File: src/rtl/usb_rx_pkg.sv
// -----------------------------------------------------------------------------
// usb_rx_pkg
// Shared definitions for the USB receive path.
//   STUFF_LEN_DEFAULT : number of consecutive 1s after which a stuffed 0 follows
//   unstuff_state_t   : state encoding of the bit unstuffer controller
// -----------------------------------------------------------------------------
package usb_rx_pkg;

  localparam int STUFF_LEN_DEFAULT = 6;

  typedef enum logic [1:0] {
    ST_IDLE  = 2'd0,  // waiting for start_unstuffer
    ST_RUN   = 2'd1,  // forwarding packet bits
    ST_STUFF = 2'd2,  // current bit is the stuffed bit, must be 0
    ST_ABORT = 2'd3   // stuffing violation seen, data suppressed until end
  } unstuff_state_t;

endpackage

File: src/rtl/rc_unstuffer_fsm.sv
// -----------------------------------------------------------------------------
// rc_unstuffer_fsm
// Control FSM of the bit unstuffer. Produces per-cycle decisions that the
// parent registers into its outputs and its ones counter.
//   clk, rst_n    : clock, asynchronous active-low reset
//   i_s_in        : current serial bit
//   i_start       : start_unstuffer pulse
//   i_end         : end_unstuffer pulse
//   i_ones_last   : ones counter is one short of the stuffing threshold
//   o_start_p     : emit start_decoder next cycle
//   o_end_p       : emit end_decoder next cycle
//   o_err_p       : emit stuff_err next cycle
//   o_valid       : current s_in is a real data bit to forward
//   o_cnt_clr     : clear the ones counter
//   o_cnt_inc     : increment the ones counter
// -----------------------------------------------------------------------------
module rc_unstuffer_fsm
  import usb_rx_pkg::*;
(
  input  logic clk,
  input  logic rst_n,
  input  logic i_s_in,
  input  logic i_start,
  input  logic i_end,
  input  logic i_ones_last,
  output logic o_start_p,
  output logic o_end_p,
  output logic o_err_p,
  output logic o_valid,
  output logic o_cnt_clr,
  output logic o_cnt_inc
);

  unstuff_state_t r_state;
  unstuff_state_t w_state_next;

  always_ff @(posedge clk or negedge rst_n) begin
    if (!rst_n) begin
      r_state <= ST_IDLE;
    end else begin
      r_state <= w_state_next;
    end
  end

  always_comb begin
    w_state_next = r_state;
    o_start_p    = 1'b0;
    o_end_p      = 1'b0;
    o_err_p      = 1'b0;
    o_valid      = 1'b0;
    o_cnt_clr    = 1'b0;
    o_cnt_inc    = 1'b0;

    case (r_state)
      ST_IDLE: begin
        // start wins over a simultaneous end; everything else is ignored
        if (i_start) begin
          o_start_p    = 1'b1;
          o_cnt_clr    = 1'b1;
          w_state_next = ST_RUN;
        end
      end

      ST_RUN: begin
        // end has priority over the data bit presented in the same cycle
        if (i_end) begin
          o_end_p      = 1'b1;
          o_cnt_clr    = 1'b1;
          w_state_next = ST_IDLE;
        end else begin
          o_valid = 1'b1;
          if (i_s_in) begin
            o_cnt_inc = 1'b1;
            // this 1 completes the run, so the following bit is stuffed
            if (i_ones_last) begin
              w_state_next = ST_STUFF;
            end
          end else begin
            o_cnt_clr = 1'b1;
          end
        end
      end

      ST_STUFF: begin
        if (i_end) begin
          // ending on the stuffed bit position is legal
          o_end_p      = 1'b1;
          o_cnt_clr    = 1'b1;
          w_state_next = ST_IDLE;
        end else begin
          o_cnt_clr = 1'b1;
          if (i_s_in) begin
            o_err_p      = 1'b1;
            w_state_next = ST_ABORT;
          end else begin
            w_state_next = ST_RUN;
          end
        end
      end

      ST_ABORT: begin
        if (i_end) begin
          o_end_p      = 1'b1;
          o_cnt_clr    = 1'b1;
          w_state_next = ST_IDLE;
        end
      end

      default: begin
        w_state_next = ST_IDLE;
      end
    endcase
  end

endmodule

File: src/rtl/rc_unstuffer.sv
// -----------------------------------------------------------------------------
// rc_unstuffer
// USB bit unstuffer. Removes the 0 inserted after every STUFF_LEN consecutive
// 1s, flags a stuffing violation and frames the packet for the decoder.
// All outputs are registered (one cycle latency from the inputs).
//   clk             : clock
//   rst_n           : asynchronous active-low reset
//   s_in            : NRZI-decoded serial bit
//   start_unstuffer : packet start pulse; first bit follows next cycle
//   end_unstuffer   : packet end pulse; s_in not a packet bit this cycle
//   s_out           : unstuffed data bit (holds when bit_valid is low)
//   bit_valid       : s_out carries a real data bit
//   start_decoder   : start pulse to the downstream stage
//   end_decoder     : end pulse to the downstream stage
//   stuff_err       : bit-stuffing violation pulse
// -----------------------------------------------------------------------------
module rc_unstuffer
  import usb_rx_pkg::*;
#(
  parameter int STUFF_LEN = STUFF_LEN_DEFAULT
) (
  input  logic clk,
  input  logic rst_n,
  input  logic s_in,
  input  logic start_unstuffer,
  input  logic end_unstuffer,
  output logic s_out,
  output logic bit_valid,
  output logic start_decoder,
  output logic end_decoder,
  output logic stuff_err
);

  localparam int CNT_W = $clog2(STUFF_LEN + 1);
  localparam logic [CNT_W-1:0] CNT_LAST = CNT_W'(STUFF_LEN - 1);
  localparam logic [CNT_W-1:0] CNT_MAX  = CNT_W'(STUFF_LEN);

  logic [CNT_W-1:0] r_ones_cnt;
  logic             r_s_out;
  logic             r_bit_valid;
  logic             r_start_decoder;
  logic             r_end_decoder;
  logic             r_stuff_err;

  logic w_ones_last;
  logic w_start_p;
  logic w_end_p;
  logic w_err_p;
  logic w_valid;
  logic w_cnt_clr;
  logic w_cnt_inc;

  assign w_ones_last = (r_ones_cnt == CNT_LAST);

  rc_unstuffer_fsm u_fsm (
    .clk         (clk),
    .rst_n       (rst_n),
    .i_s_in      (s_in),
    .i_start     (start_unstuffer),
    .i_end       (end_unstuffer),
    .i_ones_last (w_ones_last),
    .o_start_p   (w_start_p),
    .o_end_p     (w_end_p),
    .o_err_p     (w_err_p),
    .o_valid     (w_valid),
    .o_cnt_clr   (w_cnt_clr),
    .o_cnt_inc   (w_cnt_inc)
  );

  always_ff @(posedge clk or negedge rst_n) begin
    if (!rst_n) begin
      r_ones_cnt      <= '0;
      r_s_out         <= 1'b0;
      r_bit_valid     <= 1'b0;
      r_start_decoder <= 1'b0;
      r_end_decoder   <= 1'b0;
      r_stuff_err     <= 1'b0;
    end else begin
      r_bit_valid     <= w_valid;
      r_start_decoder <= w_start_p;
      r_end_decoder   <= w_end_p;
      r_stuff_err     <= w_err_p;
      // s_out only moves with a real data bit, otherwise it keeps its value
      if (w_valid) begin
        r_s_out <= s_in;
      end
      // counter saturates at the threshold rather than wrapping
      if (w_cnt_clr) begin
        r_ones_cnt <= '0;
      end else if (w_cnt_inc && (r_ones_cnt != CNT_MAX)) begin
        r_ones_cnt <= r_ones_cnt + CNT_W'(1);
      end
    end
  end

  assign s_out         = r_s_out;
  assign bit_valid     = r_bit_valid;
  assign start_decoder = r_start_decoder;
  assign end_decoder   = r_end_decoder;
  assign stuff_err     = r_stuff_err;

endmodule

File: config.mk
export PLATFORM = ihp-sg13g2
export DESIGN_NAME = rc_unstuffer
export DESIGN_NICKNAME = d
export VERILOG_FILES = /design/src/rtl/usb_rx_pkg.sv /design/src/rtl/rc_unstuffer_fsm.sv /design/src/rtl/rc_unstuffer.sv
export SDC_FILE = /design/constraint.sdc
export NUM_CORES = 1
export LEC_CHECK = 0
export ABC_AREA = 1
export BUFFER_PORTS_ARGS = -buffer_cell sg13g2_buf_1
export CAP_MARGIN = 20
export CORE_AREA = 20 20 83 86
export CTS_CLUSTER_SIZE = 5
export DETAILED_ROUTE_END_ITERATION = 8
export DIE_AREA = 0 0 103 106
export GPL_ROUTABILITY_DRIVEN = 0
export PLACE_DENSITY_LB_ADDON = 0.25
export RECOVER_POWER = 25
export SETUP_SLACK_MARGIN = 0.1
export SLEW_MARGIN = 20
export SYNTH_ARGS = -nofsm -noshare
export SYNTH_HDL_FRONTEND = slang
export SYNTH_SLANG_ARGS = --single-unit
File: constraint.sdc
create_clock -name clk -period 0.9 [get_ports clk]
set_input_delay 0.18 -clock clk [delete_from_list [all_inputs] [get_ports clk]]
set_output_delay 0.18 -clock clk [all_outputs]
set_load 0.05 [all_outputs]
## After elaboration in Yosys (flattened, before gate mapping)

Index checks and enable logic that the tools add are counted.

| operators by class | value |
|---|---|
| reduce and logical (&&, ||, !) cells | 5 |
| $add $sub $neg | 1 |
| eq/ne operators | 9 |
| mux-type cells | 23 |

Operator list:

| kind | count |
|---|---|
| $mux W2 | 7 |
| $mux W1 | 12 |
| $pmux W2 S4 | 1 |
| $mux W3 | 2 |
| $ne A3 B3 Y1 const B | 2 |
| $eq A2 B2 Y1 const B | 2 |
| $ne A2 B2 Y1 const B | 2 |
| $pmux W1 S4 | 1 |
| $reduce_and A4 Y1 | 1 |
| $add A3 B1 Y3 const B | 1 |
| $eq A3 B3 Y1 const B | 1 |
| $ne A3 B2 Y1 const B | 1 |
| $reduce_or A3 Y1 | 1 |
| $eq A2 B1 Y1 const B | 1 |
| $logic_not A2 Y1 | 1 |
| $reduce_bool A2 Y1 | 1 |
| $logic_and A1 B1 Y1 | 1 |

| word-level totals | value |
|---|---|
| bits in registers | 10 |
| output and inout port bits | 5 |
| word-level logic and storage cells | 45 |
| bits of input ports | 5 |

## Depth between registers and ports, before layout

Gate-level depths: netlist of run 1.

| logic depth | value |
|---|---|
| word-level depth | 6 |
| mapped depth | 6 |
| mapped depth without buffers | 6 |

## Hierarchy

A second synthesis of run 1 with hierarchy kept.

| unflattened totals | value |
|---|---|
| cell total of the unflattened synthesis | 57 |
| area total of the unflattened synthesis | 880.0 um^2 |

By module, submodules not included:

| module | seq. area each (um^2) | instances | cells each | area an instance (um^2) |
|---|---|---|---|---|
| rc_unstuffer | 391.9 | 1 | 26 | 546.1 |
| rc_unstuffer_fsm | 98.0 | 1 | 31 | 333.8 |

## Worst setup path after synthesis of run 1

No wires, ideal clock.

| timing path | value |
|---|---|
| kind | flip-flop to flip-flop |
| from | register u_fsm.r_state[0] |
| to | register r_ones_cnt[1] |
| clock period less this slack | 0.713 ns |
| cell stages (with the launch flop) | 5 |
| data required time | 0.778 ns |
| slack | 0.187 ns |
| data arrival time | 0.591 ns |
| cell sequence | dfrbpq_1 -> nand2_2 -> o21ai_1 -> nand2_1 -> a21oi_2 |

| on the way | value |
|---|---|
| word-level cells in the longest chain between the ends | 4 |
| elaborated cells between the ends (all ways) | 9 |

RTL lines:

| element | line | text |
|---|---|---|
| start: declaration | rc_unstuffer_fsm.sv:34 | `unstuff_state_t r_state;` |
| start signal: assignment | rc_unstuffer_fsm.sv:41 | `r_state <= w_state_next;` |
| parallel branches: the longest is 4 deep, another holds $pmux W1 S4 | n/a |  |
| end signal: assignment | rc_unstuffer.sv:91 | `r_ones_cnt <= r_ones_cnt + CNT_W'(1);` |
| end: declaration | rc_unstuffer.sv:38 | `logic [CNT_W-1:0] r_ones_cnt;` |

Parallel ways; which one is timed is not known.
A chain may end at the register's enable or synchronous reset.

## Worst setup path after layout of run 1

| timing path | value |
|---|---|
| from | register u_fsm.r_state[1] |
| to | register r_end_decoder, in the netlist end_decoder |

| on the way | value |
|---|---|
| word-level cells in the longest chain between the ends | 3 |
| elaborated cells between the ends (all ways) | 5 |

RTL lines:

| element | line | text |
|---|---|---|
| $eq A2 B1 Y1 / $eq A2 B2 Y1 (equally long branches) | rc_unstuffer_fsm.sv:54 | `case (r_state)` |
| $reduce_or A3 Y1 (no source line) * | n/a |  |
| $mux W1 * | n/a |  |
| named net u_fsm.o_end_p | rc_unstuffer_fsm.sv:27 | `output logic o_end_p,` |
| end signal: assignment | rc_unstuffer.sv:81 | `r_end_decoder <= w_end_p;` |
| end: declaration | rc_unstuffer.sv:42 | `logic r_end_decoder;` |

The timed path passes the listed nets; every way through them passes the cells marked *.

==> results by group, run 1 <==
Layout
  – # fillers: 271
  – Share of layout cells above drive strength 1: 21.7%
  – Post-route cell area: 1100 um2
  – Fin nets: 90
  – Fin cells: 83
  – Antenna Cells: 0
  – Synth-to-layout area growth: 23.7%

Global routing
  – GRT Residual Overflow: 0
  – First-pass GRT wire length: 2560 um
  – Overall routing resource usage: 2.20%
  – Initial antenna violation count: 0
  – Largest net degree at the start of global routing: 7
  – Vias in the first global route: 418

Clock network
  – CTS root buf: buf_2
  – CTS Sinks: 10
  – CTS buffer count: 3
  – Worst skew pair latency: 0.16 ns
  – Clk slew on worst S/H paths: 0.06 ns
  – TritonCTS clock tree: done
  – Clock Tree Buf Depth: 2
  – H-tree depth: 1

Critical path
  – CP max FO: 6
  – Arr. time, crit path: 0.85 ns
  – Reg2reg start: u_fsm.r_state[1]
  – Startpoint Class: flop
  – Worst setup EP type: flop
  – R2R depth: 7
  – Worst Path Required: 0.96 ns
  – Internal reg-to-reg setup slack: 0.11 ns
  – Critical R2R Capture: end_decoder
  – Kind of critical path: reg2reg

Synth
  – Synth area leaders: dfrbpq_1 (55%), nor2_1 (9.8%), nand2_1 (9.0%)
  – Yosys cell types: 14
  – YS warnings: 1
  – Synth Area per Inst: 15.3 um2
  – Syn nets: 63
  – Post-Synthesis Cells: 58
  – Sequential area share after synthesis: 55.1%
  – Netlist Area Pre-Place: 889 um2
  – Post-synthesis sequential element count: 10
  – Area share of the largest cell type after synthesis: 55.1%
  – Area leader, netlist: dfrbpq_1

STA
  – Worst-margin pin slew: 0.220 ns
  – RSZ-0062 raised after global routing: yes
  – Endpoints failing setup: 0
  – Final Hold Fails: 0
  – Relative slew slack: 91.2%
  – Max Fclk: 1.27 GHz
  – Worst hold slack: 0.178 ns
  – Final Cycle Share: 87.6%
  – Final worst path period need: 0.788 ns
  – Total negative slack: 0 ns
  – Max-fanout violation count: 0
  – Final Skew: 0.00110 ns
  – Final Slew Violations: 0

Floorplanning
  – Initial Utilization: 23.6%
  – Num ports: 10
  – Vert. Die Dim: 106 um
  – Rows: 16
  – Die area: 10,900 um2
  – Tap Cells: 0
  – Die width: 103 um
  – Core Box Area: 3770 um2

Detailed routing
  – Post-route ant nets: 0
  – DRT Pass-1 Iters: 2
  – Iteration-0 DRC count of the detailed router: 17
  – Final wirelength: 1540 um
  – Routed vias: 425
  – Avg WL per Cell: 18.5 um
  – DRC viols: 0
  – Via density: 5.12

Power and ir drop
  – Leakage: 0.168 uW
  – PD cells: 1180 nW/um2
  – Total power: 1300 uW
  – IR drop worst, VDD: 5.31 mV

Outcome
  – Outcome: finished, final reports clean

Hold path
  – Hold Path Class: in2reg
  – Worst hold endpoint: start_decoder
  – Hold_sp: start_unstuffer
  – Hold path depth: 3

Place
  – Placed cells: 68
  – HPWL after DPL: 1130 um
  – Area after DPL: 978 um2
  – Port bufs: 9

Run
  – Max_cap viols: 0
-- layout make-up --
type / instances / area (um2) / area share (%)
flip-flops and latches: 10 / 494 / 44.9
clock buffers: 3 / 27.2 / 2.48
multi-input cells: 40 / 356 / 32.3
repair buffers: 22 / 161 / 14.7
inverters: 8 / 61.7 / 5.61
-- how the worst max path moves through the flow --
stage / slack [ns] / to / from / cells after the start
3_3_place_gp: -0.02 / r_ones_cnt[1] / end_unstuffer / 6
4_1_cts: 0.10 / r_ones_cnt[1] / u_fsm.r_state[0] / 5
6_report: 0.11 / end_decoder / u_fsm.r_state[1] / 7
5_1_grt: 0.04 / end_decoder / u_fsm.r_state[1] / 7
3_5_place_dp: -0.03 / r_ones_cnt[1] / end_unstuffer / 6
2_1_floorplan: 0.19 / r_ones_cnt[1] / u_fsm.r_state[0] / 4
-- cells in the mapped netlist --
master    count
nand2_2       1
o21ai_1       3
nor3_1        2
nor2_2        3
inv_4         1
inv_1         6
a21oi_2       1
dfrbpq_1     10
a21oi_1       2
nand3_1       4
nor2_1       12
inv_8         1
nand2_1      11
a21o_1        1
-- report_power, final --
part	internal (uW)	switching (uW)
clock	66.4	94.4
sequential	726	48.7
combinational	131	230
-- cells by family (layout without fill, tap and decap cells) --
kind of cell,count (synthesis),count (layout),synth area share [%]
AO/OA/AOI/OAI,7,7,8.16
buffers and inverters,8,33,6.94
flip-flops,10,10,55.1
AND/OR/NAND/NOR,33,33,29.8
-- state kept, by name, summed over array words and instances, names as in the netlist --
register	cells
u_fsm.r_state	2
end_decoder	1
bit_valid	1
r_ones_cnt	3
stuff_err	1
s_out	1
start_decoder	1
-- per-stage QoR --
| stage | utilization [%] | setup WS (ns) |
|---|---|---|
| 5_1_grt | 29.1 | 0.0420 |
| 4_1_cts | 27.0 | 0.102 |
| 3_5_place_dp | 25.9 | -0.0253 |
| 3_3_place_gp | 25.9 | -0.0166 |
| 6_report | 29.1 | 0.112 |
| 2_1_floorplan | - | 0.187 |
-- placed cells by master (no fill, tap or decap) --
master and n:
buf_1 21, nor2_1 10, nand2_1 8, dfrbpq_1 8
inv_1 6, nor2_2 5, nand2_2 4, nand3_1 4
buf_2 4, o21ai_1 3, nor3_1 2, a21oi_1 2
dfrbpq_2 2, inv_8 1, inv_4 1, a21oi_2 1
a21o_1 1
-- per-layer routing --
metal	GRT usage [%]	part of all wire (%)	up-vias	wire [um]
Metal5	0	0	-	0
Metal4	0	2.7	0	42
Metal3	3.55	47	8	725
Metal2	5.52	50	178	771
Metal1	-	-	239	-
-- worst max-delay path, stage by stage, from the launching register on --
cell and delay [ns]:
dfrbpq_2 0.23, nor2_2 0.09, buf_1 0.09, buf_1 0.07
buf_1 0.06, buf_1 0.06, buf_1 0.06, nor2_1 0.03
-- timing repair --
action,in CTS,in global routing
cloned,0,0
gates resized for setup,2,5
setup endpoints to repair,3,4
setup buffers,1,11
hold buffers,0,0
pin swaps,1,3
Note: power is estimated with default switching activity, not from simulation.
==> run 2: changes to the inputs <==
--- a/config.mk
+++ b/config.mk
@@ -5,7 +5,6 @@
 export SDC_FILE = /design/constraint.sdc
 export NUM_CORES = 1
 export LEC_CHECK = 0
-export ABC_AREA = 1
 export BUFFER_PORTS_ARGS = -buffer_cell sg13g2_buf_1
 export CAP_MARGIN = 20
 export CORE_AREA = 20 20 83 86
@@ -13,6 +12,7 @@
 export DETAILED_ROUTE_END_ITERATION = 8
 export DIE_AREA = 0 0 103 106
 export GPL_ROUTABILITY_DRIVEN = 0
+export GPL_TIMING_DRIVEN = 0
 export PLACE_DENSITY_LB_ADDON = 0.25
 export RECOVER_POWER = 25
 export SETUP_SLACK_MARGIN = 0.1
==> run 2 against run 1 <==
  * Clock skew grew 0.0014 ns
  * Routed wire length fell by 1.3%
  * Worst hold slack improved by 0.016 ns
  * Non-clock buffer count down 5
  * Worst setup slack improved by 0.015 ns
  * Combinational power is 63% lower
  * Via count down 8.0%
  * Highest routed layer is now Metal3
==> results by group, run 2 <==
Place
  – HPWL after DPL: 1090 um
  – Port bufs: 9
  – Area after DPL: 904 um2

Critical path
  – Worst setup EP type: flop
  – R2R depth: 3
  – Kind of critical path: reg2reg
  – Startpoint Class: flop
  – Reg2reg start: u_fsm.r_state[0]
  – CP max FO: 5
  – Internal reg-to-reg setup slack: 0.13 ns
  – Critical R2R Capture: r_ones_cnt[1]
  – Arr. time, crit path: 0.79 ns
  – Worst Path Required: 0.92 ns

Synth
  – Post-Synthesis Cells: 46
  – Most common cell in the netlist: dfrbpq_1
  – Post-synthesis sequential element count: 10
  – YS warnings: 1
  – Synth area leaders: dfrbpq_1 (59%), a21oi_1 (5.5%), and4_1 (3.5%)
  – Netlist Area Pre-Place: 831 um2
  – Sequential area share after synthesis: 59.0%
  – Yosys cell types: 20
  – Area share of the largest cell type after synthesis: 59.0%
  – Area leader, netlist: dfrbpq_1
  – Commonest cells post-synth: dfrbpq_1 (10), a21oi_1 (5), inv_1 (5)
  – Synth Area per Inst: 18.1 um2
  – Top FF cell, synth: dfrbpq_1
  – Syn nets: 51

Hold path
  – Hold Path Class: in2reg
  – Hold path depth: 2
  – Hold_sp: start_unstuffer
  – Worst hold endpoint: start_decoder

STA
  – Final Skew: 0.00255 ns
  – Final Cycle Share: 85.9%
  – RSZ-0062 raised after global routing: yes
  – Relative slew slack: 90.8%
  – Final Hold Fails: 0
  – Final worst path period need: 0.773 ns
  – Total negative slack: 0 ns
  – Worst-margin pin slew: 0.229 ns
  – Max-fanout violation count: 0
  – Max Fclk: 1.29 GHz
  – Endpoints failing setup: 0
  – Final Slew Violations: 0

Layout
  – Antenna Cells: 0
  – Fin nets: 73
  – Max FFs per register: 3
  – Synth-to-layout area growth: 21.8%
  – Largest register by flop count: r_ones_cnt
  – Share of layout cells above drive strength 1: 18.2%
  – Leading cell type in the layout, fill and taps excluded: buf_1
  – Post-route cell area: 1010 um2
  – Biggest regs: r_ones_cnt (3), u_fsm.r_state (2)
  – Most frequent cells in the layout: buf_1 (16), dfrbpq_1 (8), inv_1 (5), buf_2 (4)
  – Final core occ: 26.8%

Detailed routing
  – Detailed-routed wire length on Metal3: 642 um
  – Routed vias: 391
  – Post-route ant nets: 0
  – Avg WL per Cell: 23.0 um
  – Routed wl Metal4: 0 um
  – WL Metal2: 875 um
  – Final wirelength: 1520 um
  – Iteration-0 DRC count of the detailed router: 3
  – DRC viols: 0
  – DRT Pass-1 Iters: 4
  – Via density: 5.92

Global routing
  – First-pass GRT wire length: 2350 um
  – Overall routing resource usage: 2.07%
  – Largest net degree at the start of global routing: 9
  – Vias in the first global route: 387
  – Initial antenna violation count: 0
  – GRT Residual Overflow: 0

Floorplanning
  – Tap Cells: 0
  – Initial Utilization: 22.0%
  – Num ports: 10
  – Core Box Area: 3770 um2
  – Die area: 10,900 um2
  – Vert. Die Dim: 106 um
  – Rows: 16
  – Die width: 103 um

Power and ir drop
  – Cell Int Power: 751 uW
  – Leakage: 0.174 uW
  – IR drop worst, VDD: 2.15 mV
  – Gate power share: 14.2%
  – Net Switching: 183 uW
  – PD cells: 923 nW/um2
  – Power share of the sequential group: 69.9%
  – Clock Power Share: 15.9%
  – Switching Share: 19.6%

Outcome
  – Outcome: finished, final reports clean

Clock network
  – Clk slew on worst S/H paths: 0.05 ns
  – CTS buffer count: 3
  – Clock Tree Buf Depth: 2
  – Worst skew pair latency: 0.16 ns
  – TritonCTS clock tree: done
  – Hold-fix buffers, CTS: 0
  – CTS root buf: buf_2
  – H-tree depth: 1
  – CTS Sinks: 10

Run
  – Max_cap viols: 0
run 2: how the worst max path moves through the flow:
stage / start / cells past startpoint / to
after global routing: u_fsm.r_state[0] / 3 / r_ones_cnt[1]
after global placement: s_in / 4 / r_ones_cnt[2]
final: u_fsm.r_state[0] / 3 / r_ones_cnt[1]
after floorplan: u_fsm.r_state[0] / 3 / r_ones_cnt[2]
after detailed placement: s_in / 4 / r_ones_cnt[2]
after CTS: u_fsm.r_state[1] / 3 / r_ones_cnt[2]
run 2: cells by family after synthesis:
family          synth area share, %
flops                          59.0
simple gates                   23.6
mux                            2.18
buf+inv                        3.28
compound gates                 12.0
run 2: what timing repair did:
item	4_1_cts	5_1_grt
setup buffers	1	6
setup endpoints to repair	2	3
resized for setup	1	5
pin swaps	0	2
run 2: per-stage QoR:
stage / total power (uW) / std cells / hold WS (ns) / setup WS [ns]
after global routing: 976 / 66 / 0.185 / 0.0510
after CTS: 928 / 60 / 0.191 / 0.107
after global placement: 776 / 55 / 0.307 / 0.0129
after floorplan: 740 / 46 / 0.236 / 0.184
after detailed placement: 778 / 56 / 0.309 / 0.0190
final: 935 / 66 / 0.194 / 0.127
run 2: power by group through the flow:
stage	clock network (uW)	registers, uW	logic, uW
floorplan	0	699	41.2
global placement	0	661	115
detailed placement	0	661	117
CTS	154	653	120
global route	178	654	144
finish	149	653	133
run 2: area by class of cell:
type / instances / area (um2)
clock buffer: 3 / 27.2
sequential: 10 / 494
inverter: 5 / 27.2
fill: 267 / 2760
timing repair buffer: 17 / 125
multi-input combinational: 31 / 339
run 2: worst max-delay path, stage by stage, from the launching register on:
cell,delay (ns)
dfrbpq_2,0.22
nor2b_2,0.13
a22oi_1,0.14
nor4_1,0.15
run 2: layer usage:
layer	part of all wire (%)	global-route usage [%]	vias up
Metal5	0	0	-
Metal4	0	0	0
Metal2	58	5.75	179
Metal3	42	2.96	0
Metal1	-	-	212
==> run 3: changes to the inputs <==
--- a/config.mk
+++ b/config.mk
@@ -19,4 +19,5 @@
 export SLEW_MARGIN = 20
 export SYNTH_ARGS = -nofsm -noshare
 export SYNTH_HDL_FRONTEND = slang
+export SYNTH_HIERARCHICAL = 1
 export SYNTH_SLANG_ARGS = --single-unit
==> run 3 against run 2 <==
  * Worst hold slack worse by 0.012 ns
  * Cell area is 7.5% lower
  * Synthesized cell count is 6.5% lower
  * Sequential share of layout area is 3.8 points higher
  * Maximum frequency hardly changed
  * Critical path type unchanged
  * Largest power group unchanged
  * Highest routed layer is now Metal4
==> results by group, run 3 <==
Global routing
  – Overall routing resource usage: 1.92%
  – GRT Residual Overflow: 0
  – First-pass GRT wire length: 2160 um
  – Vias in the first global route: 370
  – Largest net degree at the start of global routing: 9
  – Initial antenna violation count: 0

STA
  – Endpoints failing setup: 0
  – Relative slew slack: 90.6%
  – Max Fclk: 1.29 GHz
  – Max-fanout violation count: 0
  – Worst-margin pin slew: 0.236 ns
  – Final Hold Fails: 0
  – Final worst path period need: 0.773 ns
  – Final Slew Violations: 0
  – Final Skew: 0.00305 ns
  – Worst hold slack: 0.182 ns
  – Final Cycle Share: 85.9%
  – RSZ-0062 raised after global routing: yes
  – Total negative slack: 0 ns

Clock network
  – Clock Tree Buf Depth: 2
  – H-tree depth: 1
  – TritonCTS clock tree: done
  – CTS buffer count: 3
  – CTS Sinks: 10
  – Clk slew on worst S/H paths: 0.06 ns
  – CTS root buf: buf_2
  – Worst skew pair latency: 0.16 ns

Critical path
  – Reg2reg start: u_fsm/r_state[1]
  – Slowest-stage cell, CP: dfrbpq_1
  – Worst setup EP type: flop
  – Critical R2R Capture: r_ones_cnt[2]
  – CP Cell Sequence: inv_4 -> nand2_2 -> nor2_2 -> nand3_1 -> xor2_1 -> nor2_1
  – Arr. time, crit path: 0.82 ns
  – Worst Path Required: 0.94 ns
  – CP max FO: 4
  – Crit path largest cell delay: 0.21 ns
  – Crit path from: u_fsm/r_state[1]
  – R2R depth: 6
  – CP bufs+invs: 1
  – Internal reg-to-reg setup slack: 0.13 ns
  – Kind of cell adding the most delay to the critical path: simple AND/OR/NAND/NOR gates
  – Startpoint Class: flop
  – Kind of critical path: reg2reg

Hold path
  – Hold path depth: 3
  – Worst hold endpoint: start_decoder
  – Hold_sp: start_unstuffer
  – Hold Path Class: in2reg

Power and ir drop
  – Power share of the sequential group: 70.4%
  – Gate power share: 12.9%
  – Leakage: 0.178 uW
  – Net Switching: 180 uW
  – Cell Int Power: 741 uW
  – Switching Share: 19.6%
  – IR drop worst, VDD: 1.58 mV
  – PD cells: 984 nW/um2
  – Clock Power Share: 16.7%

Layout
  – Footprint of the multi-input gates: 283 um2
  – # fillers: 273
  – Biggest regs: r_ones_cnt (3), u_fsm/r_state (2)
  – Leading cell type in the layout, fill and taps excluded: buf_1
  – Largest register by flop count: r_ones_cnt
  – Synth-to-layout area growth: 18.3%
  – Max FFs per register: 3
  – Fin nets: 67
  – Share of layout cells above drive strength 1: 16.7%
  – Fin cells: 60
  – Most frequent cells in the layout: buf_1 (14), dfrbpq_1 (9), inv_1 (4), a21oi_1 (4)
  – Sequential cell area: 492 um2
  – Antenna Cells: 0

Detailed routing
  – Iteration-0 DRC count of the detailed router: 4
  – Avg WL per Cell: 21.2 um
  – DRT Pass-1 Iters: 4
  – Final wirelength: 1270 um
  – Routed vias: 339
  – Post-route ant nets: 0
  – Via density: 5.65
  – DRC viols: 0

Synth
  – Most common cell in the netlist: dfrbpq_1
  – Sequential area share after synthesis: 61.9%
  – YS warnings: 4
  – Post-synthesis sequential element count: 10
  – Post-Synthesis Cells: 43
  – Synth Area per Inst: 18.4 um2
  – Area share of the largest cell type after synthesis: 61.9%
  – Yosys cell types: 19
  – Netlist Area Pre-Place: 791 um2
  – Top FF cell, synth: dfrbpq_1
  – Synth area leaders: dfrbpq_1 (62%), a21oi_1 (4.6%), nand2_1 (3.7%)
  – Area leader, netlist: dfrbpq_1
  – Commonest cells post-synth: dfrbpq_1 (10), a21oi_1 (4), inv_1 (4), nand2_1 (4), nor2_1 (4)
  – Syn nets: 48

Outcome
  – Outcome: finished, final reports clean

Floorplanning
  – Initial Utilization: 21.0%
  – Vert. Die Dim: 106 um
  – Core Box Area: 3770 um2
  – Die width: 103 um
  – Num ports: 10
  – Rows: 16
  – Tap Cells: 0
  – Die area: 10,900 um2

Run
  – Max_cap viols: 0

Place
  – Port bufs: 9
  – Placed cells: 53
  – HPWL after DPL: 946 um
## run 3: metrics by stage
| stage | worst slack, ns | cell area, um2 | utilization [%] | total power (uW) |
|---|---|---|---|---|
| 2_1_floorplan | 0.104 | 791 | - | 733 |
| 3_3_place_gp | -0.0712 | 856 | 22.7 | 767 |
| 3_5_place_dp | -0.0565 | 864 | 22.9 | 769 |
| 4_1_cts | 0.105 | 914 | 24.2 | 928 |
| 5_1_grt | 0.0624 | 936 | 24.8 | 960 |
| 6_report | 0.127 | 936 | 24.8 | 921 |
## run 3: how the worst max path moves through the flow
| stage | to | slack, ns | cells after the start |
|---|---|---|---|
| after floorplan | r_ones_cnt[2] | 0.10 | 5 |
| after global placement | r_ones_cnt[2] | -0.07 | 6 |
| after detailed placement | r_ones_cnt[2] | -0.06 | 6 |
| after CTS | r_ones_cnt[2] | 0.10 | 6 |
| after global routing | r_ones_cnt[2] | 0.06 | 6 |
| final | r_ones_cnt[2] | 0.13 | 6 |
## run 3: power groups by stage
| stage | Combinational (uW) | Sequential (uW) | Clock [uW] |
|---|---|---|---|
| after global routing | 132 | 649 | 179 |
| after global placement | 107 | 661 | 0 |
| after detailed placement | 108 | 661 | 0 |
| after CTS | 119 | 647 | 161 |
| after floorplan | 33.8 | 700 | 0 |
| final | 119 | 648 | 154 |
## run 3: logic make-up (layout without fill, tap and decap cells)
kind of cell,count (synthesis),in the layout,share of synthesized area [%]
buffers and inverters,5,22,3.67
multiplexers,1,1,2.29
flip-flops,10,10,61.9
AO/OA/AOI/OAI,7,7,8.25
AND/OR/NAND/NOR,18,18,20.2
XOR/XNOR,2,2,3.67
## run 3: repair_timing
item	4_1_cts	5_1_grt
pin swaps	2	5
endpoints found under the setup margin	2	4
resized for setup	3	3
setup buffers	2	2
hold buffers	0	0
## run 3: worst min-delay path, cell delays in order
cell and delay, ns:
buf_1 0.07, nand2_2 0.04, inv_1 0.03
## run 3: final cells by class
cell class / count / share of cell area, %
sequential: 10 / 52.5
multi-input combinational: 28 / 30.2
timing repair buffer: 14 / 10.9
inverter: 5 / 3.49
clock buffer: 3 / 2.91
## run 3: layer usage
layer / GRT usage [%] / routed length (um)
Metal2: 4.83 / 662
Metal3: 3.09 / 588
Metal4: 0 / 20
Metal5: 0 / 0
